[config.mk]
export PLATFORM = ihp-sg13g2
export DESIGN_NAME = fighter_anim_ctrl
export DESIGN_NICKNAME = d
export VERILOG_FILES = /design/src/rtl/fighter_anim_ctrl.sv
export SDC_FILE = /design/constraint.sdc
export NUM_CORES = 1
export LEC_CHECK = 0
export BUFFER_PORTS_ARGS = -buffer_cell sg13g2_buf_2
export CAP_MARGIN = 20
export CORE_MARGIN = 22
export CORE_UTILIZATION = 51
export CTS_CLUSTER_DIAMETER = 50
export DETAILED_ROUTE_END_ITERATION = 12
export PLACE_DENSITY = 0.84
export SYNTH_ARGS = -nofsm -noshare
export SYNTH_HDL_FRONTEND = slang
export SYNTH_SLANG_ARGS = --single-unit
[constraint.sdc]
create_clock -name Clk -period 1.4 [get_ports Clk]
set_input_delay 0.14 -clock Clk [delete_from_list [all_inputs] [get_ports Clk]]
set_output_delay 0.14 -clock Clk [all_outputs]
set_load 0.03 [all_outputs]
[src/rtl/fighter_anim_ctrl.sv]
// Purpose: per-fighter pose sequencer feeding the sprite ROM/palette mux and the attack hitbox flag.
// Latency: state, frame_cnt and facing_move update on the Clk edge where frame_tick=1; decodes follow combinationally.
// Backpressure: none; requests are level-sampled on frame ticks only and ignored while busy or cooling down.
module fighter_anim_ctrl #(
    parameter int PUNCH_FRAMES = 6,
    parameter int KICK_FRAMES  = 8,
    parameter int JUMP_FRAMES  = 16,
    parameter int HIT_START    = 2,
    parameter int HIT_END      = 3,
    parameter int COOLDOWN     = 4
) (
    input  logic       Clk,
    input  logic       Reset,
    input  logic       frame_tick,
    input  logic       req_left,
    input  logic       req_right,
    input  logic       req_up,
    input  logic       req_down,
    input  logic       req_punch,
    input  logic       req_kick,
    input  logic       req_block,
    input  logic       health_zero,
    output logic [3:0] pose_sel,
    output logic [7:0] frame_cnt,
    output logic       attack_active,
    output logic       busy,
    output logic [1:0] facing_move
);

    // Encodings double as the pose select seen by the sprite renderer.
    typedef enum logic [3:0] {
        ST_STAND  = 4'd0,
        ST_MOVE   = 4'd1,
        ST_JUMP   = 4'd2,
        ST_CROUCH = 4'd3,
        ST_PUNCH  = 4'd4,
        ST_KICK   = 4'd5,
        ST_CPUNCH = 4'd6,
        ST_BLOCK  = 4'd7,
        ST_DEAD   = 4'd8
    } state_t;

    localparam logic [7:0] PUNCH_LAST = 8'(PUNCH_FRAMES - 1);
    localparam logic [7:0] KICK_LAST  = 8'(KICK_FRAMES - 1);
    localparam logic [7:0] JUMP_LAST  = 8'(JUMP_FRAMES - 1);
    localparam logic [7:0] HIT_LO     = 8'(HIT_START);
    localparam logic [7:0] HIT_HI     = 8'(HIT_END);
    localparam logic [7:0] CD_LOAD    = 8'(COOLDOWN);

    state_t     state;
    state_t     state_nxt;
    logic [7:0] cooldown;
    logic       in_attack;
    logic       leaving_attack;
    logic       punch_go;
    logic       kick_go;

    assign in_attack      = (state == ST_PUNCH) || (state == ST_KICK) || (state == ST_CPUNCH);
    assign leaving_attack = in_attack && (state_nxt != state);

    // Punch outranks kick; a kick is only possible while standing up.
    assign punch_go = (cooldown == 8'd0) && req_punch;
    assign kick_go  = (cooldown == 8'd0) && req_kick && !req_punch && !req_down;

    // State register: moves only on frame ticks.
    always_ff @(posedge Clk or posedge Reset) begin
        if (Reset) begin
            state <= ST_STAND;
        end else if (frame_tick) begin
            state <= state_nxt;
        end
    end

    // Per-pose frame counter, attack cooldown and move direction latch.
    always_ff @(posedge Clk or posedge Reset) begin
        if (Reset) begin
            frame_cnt   <= 8'd0;
            cooldown    <= 8'd0;
            facing_move <= 2'b00;
        end else if (frame_tick) begin
            if (state_nxt != state) begin
                frame_cnt <= 8'd0;
            end else if (frame_cnt != 8'hFF) begin
                frame_cnt <= frame_cnt + 8'd1;
            end

            if (leaving_attack) begin
                cooldown <= CD_LOAD;
            end else if (cooldown != 8'd0) begin
                cooldown <= cooldown - 8'd1;
            end

            // Direction is captured on entry only and held while the move pose lasts.
            if (state_nxt != ST_MOVE) begin
                facing_move <= 2'b00;
            end else if (state != ST_MOVE) begin
                facing_move <= {req_left, req_right};
            end
        end
    end

    // Next-state: KO wins everywhere, timed poses run out, free poses follow request priority.
    always_comb begin
        state_nxt = state;
        if (health_zero) begin
            state_nxt = ST_DEAD;
        end else begin
            case (state)
                ST_DEAD: begin
                    state_nxt = ST_DEAD;
                end
                ST_JUMP: begin
                    if (frame_cnt == JUMP_LAST) state_nxt = ST_STAND;
                end
                ST_PUNCH: begin
                    if (frame_cnt == PUNCH_LAST) state_nxt = ST_STAND;
                end
                ST_KICK: begin
                    if (frame_cnt == KICK_LAST) state_nxt = ST_STAND;
                end
                ST_CPUNCH: begin
                    if (frame_cnt == PUNCH_LAST) state_nxt = req_down ? ST_CROUCH : ST_STAND;
                end
                default: begin
                    if (punch_go) begin
                        state_nxt = req_down ? ST_CPUNCH : ST_PUNCH;
                    end else if (kick_go) begin
                        state_nxt = ST_KICK;
                    end else if (req_up) begin
                        state_nxt = ST_JUMP;
                    end else if (req_block) begin
                        state_nxt = ST_BLOCK;
                    end else if (req_down) begin
                        state_nxt = ST_CROUCH;
                    end else if (req_left ^ req_right) begin
                        state_nxt = ST_MOVE;
                    end else begin
                        state_nxt = ST_STAND;
                    end
                end
            endcase
        end
    end

    // Output decode from the registered state and frame counter.
    always_comb begin
        pose_sel      = state;
        attack_active = in_attack && (frame_cnt >= HIT_LO) && (frame_cnt <= HIT_HI);
        busy          = in_attack || (state == ST_JUMP);
    end

endmodule
==> run summary, run 1 <==
Largest net degree at the start of global routing: 9
Register-to-Register Setup Slack: -170 ps
Placement Setup Slack: -134.9 ps
Pwr dens: 546.0 nW/µm²
Worst-Margin Slew: 221.7 ps
GRT overflow: 0
First-pass GRT wire length: 9633 µm
Latest clock arrival within the worst-skew pair: 190 ps
Clock sinks: 22
Launch point of the worst hold path: req_left
CTS tree: built
# nets final: 292
Die width: 116.7 µm
R2r startpoint: cooldown[7]$_DFFE_PP0P_
Fillers: 260
Tot Pwr: 1.948 mW
TAP cells: 0
Total CTS buffers: 5
Endpoints failing setup: 15
WP data arrival: 1650 ps
Drt drc: 0
CP Cell Sequence: or4_2 -> nor4_2 -> nor4_2 -> buf_1 -> or3_1 -> a21o_1 -> nand3_1 -> buf_4 -> buf_1 -> a21oi_1 -> a21o_1
Std-Cell Rows: 19
Cell Area, Synth: 2698 µm²
Max-Cap Viols: 0
Vias in the first global route: 1616
Metal3 GRT Util: 0.08923
Initial antenna violation count: 0
Worst-path clk slew: 40 ps
I/O pins: 27
Mapped Avg Cell Area: 14.28 µm²
Max-slew headroom: 0.9116
Peak VDD IR: 6.422 mV
Hold Crit Endpoint: facing_move[1]$_DFFE_PP0P_
Final WS setup: -172.3 ps
Critical path type: reg2reg
Bufs on Longest Clock Path: 2
Yosys cell types: 33
Commonest non-fill, non-tap cell in the layout: buf_1
Net Count, Synth: 200
Leakage: 122.7 nW
Maximum clock rate: 636.0 MHz
Most frequent cells in the layout: buf_1, buf_2, nor2_1
Metal2 global-route usage: 0.1671
RSZ-0062 raised after global routing: yes
WL final: 6089 µm
Count of hold-fix buffers inserted at cts: 0
Worst-case reg-to-reg path depth: 11
1st-iter DRT viols: 155
Drt first pass iters: 4
Final Skew: 4.266 ps
Hold depth: 3
Die area: 13630 µm²
Tcrit/Tclk final: 1.123
Synth-to-layout area growth: 32.21%
RePlAce Congestion: 0.4903
Synth Flop Type: dfrbpq_1
Remaining antenna violation count after routing: 0
Max-fanout violation count: 0
Master of the slowest instance on the critical path: or4_2
DP HPWL: 4499 µm
H-tree Lvls: 2
Syn Inst Count: 189
Failing checks: setup timing
Crit path largest cell delay: 280 ps
Fraction of layout cells with a size suffix above 1: 0.2553
Seq/Total Area, Yosys: 0.3995
Initial core utilization: 0.5183
Element type at the critical path end: flip-flop
HP Class: in2reg
Final hold vios: 0
Vias per cell: 5.957
Total GRT Usage: 0.06209
Worst setup SP type: flip-flop
Vias: 1680
CP Max Fanout: 7
N_diodes: 0
Metal4 usage: 0.002797
R2r endpoint: frame_cnt[0]$_DFFE_PP0P_
Wire per inst: 21.59 µm
Max-slew violation count: 0
Min Tclk post-route: 1572 ps
Core box area: 5206 µm²
Seq cells post-synth: 22
Warnings from Yosys: 1
Peak-usage layer in the global routing report: Metal2
Status: complete, but fails checks
Die Ht: 116.7 µm
IO Port Bufs: 26
Critical path required time: 1480 ps
Root buf cell: buf_4
how the worst max path moves through the flow:
| stage | startpoint | endpoint | slack [ps] | cells past startpoint |
|---|---|---|---|---|
| after floorplan | frame_cnt[7]$_DFFE_PP0P_ | frame_cnt[6]$_DFFE_PP0P_ | -50 | 9 |
| after global placement | cooldown[5]$_DFFE_PP0P_ | frame_cnt[4]$_DFFE_PP0P_ | -100 | 9 |
| after detailed placement | cooldown[5]$_DFFE_PP0P_ | frame_cnt[1]$_DFFE_PP0P_ | -130 | 9 |
| after CTS | cooldown[4]$_DFFE_PP0P_ | frame_cnt[4]$_DFFE_PP0P_ | -130 | 9 |
| after global routing | cooldown[7]$_DFFE_PP0P_ | frame_cnt[6]$_DFFE_PP0P_ | -280 | 9 |
| final | cooldown[7]$_DFFE_PP0P_ | frame_cnt[0]$_DFFE_PP0P_ | -170 | 11 |
layer usage:
metal   wire length, µm  vias up
Metal5                0        -
Metal4              317        0
Metal3             2588       56
Metal2             3183      753
Metal1                -      871
power by group:
| group | switching [mW] | internal, mW | total (mW) |
|---|---|---|---|
| logic | 0.351 | 0.278 | 0.629 |
| clock network | 0.137 | 0.144 | 0.281 |
| registers | 0.0419 | 0.996 | 1.04 |
state kept, by name (all words and copies together), names as in the netlist:
register     cells
pose_sel         4
facing_move      2
cooldown         8
frame_cnt        8
critical path, delay by kind of cell (launching register included):
| kind | cells | cell delay [ps] |
|---|---|---|
| buf+inv | 3 | 280 |
| flops | 1 | 180 |
| compound gates | 3 | 260 |
| simple gates | 5 | 740 |
cell families after synthesis:
logic type,Yosys count,share of synthesized area
AOI/OAI and AO/OA,52,0.2017
xor gates and xnor gates,5,0.02690
DFF,22,0.3995
muxes,1,0.006725
and+or+nand+nor,89,0.3060
buffers and inverters,20,0.05918
metrics by stage:
stage                     instance area, µm²  cells    util  TNS (ps)  hold WS [ps]
after CTS                               3453    275  0.6633    -923.9         111.0
final                                   3567    282  0.6853     -1531         128.0
after global routing                    3567    282  0.6853     -3079         119.1
after detailed placement                3268    263  0.6277    -984.2         291.0
after floorplan                         2711    189       -    -304.2         235.6
after global placement                  3268    263  0.6277    -579.2         286.9
synthesized netlist by cell type, types with 5 or more instances:
cell type / number / area (µm²)
dfrbpq_1: 22 / 1078
nor2_1: 21 / 152.4
a21oi_1: 16 / 145.2
o21ai_1: 16 / 145.2
a21o_1: 14 / 177.8
inv_1: 14 / 76.20
nor3_1: 12 / 108.9
nand2b_1: 10 / 90.72
nand2_1: 9 / 65.32
nor4_1: 7 / 76.20
and2_1: 5 / 45.36
nand3_1: 5 / 45.36
nor2b_1: 5 / 45.36
repair_timing:
item / in CTS / in global routing
cloned: 0 / 0
resized for setup: 9 / 15
endpoints found under the setup margin: 15 / 19
setup buffers: 4 / 7
pin swaps: 11 / 12
layout make-up:
cell class                      count  area, µm²  area share
Clock buffer                        6      79.83     0.02238
Multi-Input combinational cell    147       1582      0.4435
Timing Repair Buffer               91      727.6      0.2040
Inverter                           14      76.20     0.02136
Sequential cell                    22       1090      0.3057
Clock inverter                      2      10.89    0.003052
No activity file was read; power rests on OpenSTA's default activity.
==> inputs of run 2 (changes only) <==
- CORE_UTILIZATION: 51 -> 60
- PLACE_DENSITY: 0.84 -> 0.92
- clock period: 1.4 -> 1.9 ns (I/O delays scaled with it)
==> run summary, run 2 (synthesis gave the netlist of run 1 again) <==
Initial antenna violation count: 0 (unchanged)
Final Skew: 8.229 ps (was 4.266 ps)
HP Class: in2reg (unchanged)
WP data arrival: 1850 ps (was 1650 ps)
Clock sinks: 22 (unchanged)
# nets final: 241 (was 292)
CTS tree: built (unchanged)
Launch point of the worst hold path: req_left (unchanged)
Worst-Margin Slew: 309.7 ps (was 221.7 ps)
IO Port Bufs: 26 (unchanged)
GRT overflow: 0 (unchanged)
RePlAce Congestion: 0.5225 (was 0.4903)
Setup TNS: 0 ps (was -1531 ps)
Hold Worst Slack: 150.7 ps (was 128.0 ps)
Std-Cell Rows: 17 (was 19)
Fillers: 204 (was 260)
Vias: 1571 (was 1680)
Worst-path clk slew: 70 ps (was 40 ps)
Register-to-Register Setup Slack: 150 ps (was -170 ps)
Max-slew violation count: 0 (unchanged)
CP Max Fanout: 8 (was 7)
Synth-to-layout area growth: 11.57% (was 32.21%)
Pwr dens: 423.2 nW/µm² (was 546.0 nW/µm²)
Worst-case reg-to-reg path depth: 9 (was 11)
Tcrit/Tclk final: 0.9192 (was 1.123)
Endpoints failing setup: 0 (was 15)
Most frequent cells in the layout: buf_2, dfrbpq_1, nor2_1 (was buf_1, buf_2, nor2_1)
1st-iter DRT viols: 259 (was 155)
Count of hold-fix buffers inserted at cts: 0 (unchanged)
Critical path type: reg2reg (unchanged)
Drt first pass iters: 4 (unchanged)
Dpl cells: 221 (was 263)
Die width: 111.1 µm (was 116.7 µm)
N_diodes: 0 (unchanged)
Initial core utilization: 0.6293 (was 0.5183)
Die area: 12330 µm² (was 13630 µm²)
I/O pins: 27 (unchanged)
Peak VDD IR: 3.491 mV (was 6.422 mV)
Max-fanout violation count: 0 (unchanged)
Latest clock arrival within the worst-skew pair: 210 ps (was 190 ps)
DP HPWL: 4419 µm (was 4499 µm)
Wire per inst: 23.96 µm (was 21.59 µm)
First-pass GRT wire length: 8892 µm (was 9633 µm)
R2r startpoint: frame_cnt[4]$_DFFE_PP0P_ (was cooldown[7]$_DFFE_PP0P_)
Status: complete, no violations (was complete, but fails checks)
Min Tclk post-route: 1747 ps (was 1572 ps)
WL final: 5511 µm (was 6089 µm)
Maximum clock rate: 572.6 MHz (was 636.0 MHz)
Total CTS buffers: 5 (unchanged)
Peak-usage layer in the global routing report: Metal2 (unchanged)
Max-slew headroom: 0.8765 (was 0.9116)
Core box area: 4287 µm² (was 5206 µm²)
R2r endpoint: frame_cnt[4]$_DFFE_PP0P_ (was frame_cnt[0]$_DFFE_PP0P_)
Commonest non-fill, non-tap cell in the layout: buf_2 (was buf_1)
Root buf cell: buf_2 (was buf_4)
Worst setup SP type: flip-flop (unchanged)
Metal3 GRT Util: 0.08894 (was 0.08923)
Post-DP Area: 2938 µm² (was 3268 µm²)
Max-Cap Viols: 0 (unchanged)
Vias in the first global route: 1497 (was 1616)
Element type at the critical path end: flip-flop (unchanged)
Metal2 global-route usage: 0.1739 (was 0.1671)
Leakage: 95.37 nW (was 122.7 nW)
Worst setup path start: frame_cnt[4]$_DFFE_PP0P_ (was cooldown[7]$_DFFE_PP0P_)
Design Area, Final: 3010 µm² (was 3567 µm²)
Remaining antenna violation count after routing: 0 (unchanged)
Bufs on Longest Clock Path: 2 (unchanged)
Drt drc: 0 (unchanged)
Fraction of layout cells with a size suffix above 1: 0.1696 (was 0.2553)
Largest net degree at the start of global routing: 9 (unchanged)
Critical path required time: 2000 ps (was 1480 ps)
Metal4 usage: 0.005114 (was 0.002797)
Final hold vios: 0 (unchanged)
H-tree Lvls: 2 (unchanged)
Final Non-Filler Cells: 230 (was 282)
Die Ht: 111.1 µm (was 116.7 µm)
TAP cells: 0 (unchanged)
CP Capture Point: frame_cnt[4]$_DFFE_PP0P_ (was frame_cnt[0]$_DFFE_PP0P_)
Total GRT Usage: 0.06403 (was 0.06209)
Vias per cell: 6.830 (was 5.957)
RSZ-0062 raised after global routing: no (was yes)
==> run 2: cell count changes in the layout (fill, tap and decap cells not counted), moves of 5 or more <==
cell,previous run,this run
dfrbpq_2,7,0
buf_1,58,13
a21oi_1,11,16
dfrbpq_1,15,22
buf_4,6,0
a21oi_2,6,1
==> run 2: what timing repair did <==
action                                  in CTS  in global routing
endpoints found under the setup margin       0                  1
gates resized for setup                      0                  1
setup buffers                                0                  2
==> run 2: worst min path at each step <==
| stage | endpoint | slack, ps | cells past startpoint |
|---|---|---|---|
| finish | facing_move[1]$_DFFE_PP0P_ | 150 | 3 |
| global route | facing_move[1]$_DFFE_PP0P_ | 130 | 3 |
| CTS | facing_move[1]$_DFFE_PP0P_ | 140 | 3 |
| detailed placement | cooldown[7]$_DFFE_PP0P_ | 280 | 1 |
| global placement | cooldown[7]$_DFFE_PP0P_ | 280 | 1 |
| floorplan | cooldown[7]$_DFFE_PP0P_ | 260 | 1 |
==> run 2: area by class of cell <==
type / instances / area (µm²) / share of cell area
timing repair buffer: 40 / 339.3 / 0.1127
sequential: 22 / 1078 / 0.3580
clock inverter: 2 / 10.89 / 0.003617
inverter: 14 / 76.20 / 0.02532
clock buffer: 5 / 45.36 / 0.01507
multi-input combinational: 147 / 1461 / 0.4852
==> run 2: metal layers <==
layer	wire length (µm)	vias up
Metal5	8	-
Metal4	507	4
Metal3	2222	102
Metal2	2772	699
Metal1	-	766
==> run 2: where the power goes <==
group / internal (mW) / switching (mW) / total (mW)
Combinational: 0.141 / 0.190 / 0.332
Sequential: 0.727 / 0.0550 / 0.782
Clock: 0.0559 / 0.104 / 0.160
Total: 0.925 / 0.349 / 1.27
==> run 2: critical path: stages, from the launching register on <==
cell,delay (ps)
dfrbpq_1,220
or4_1,290
nor2_1,120
mux2_1,190
a22oi_1,140
xor2_1,140
nand3_1,140
buf_2,150
o21ai_1,120
a21o_1,120
==> run 2: through the flow <==
stage	setup slack (ps)	power, mW	util
2_1_floorplan	389.9	1.039	-
3_3_place_gp	314.7	1.101	0.6851
4_1_cts	144.1	1.273	0.6983
5_1_grt	17.78	1.333	0.7021
6_report	153.4	1.274	0.7021
3_5_place_dp	182.2	1.121	0.6851
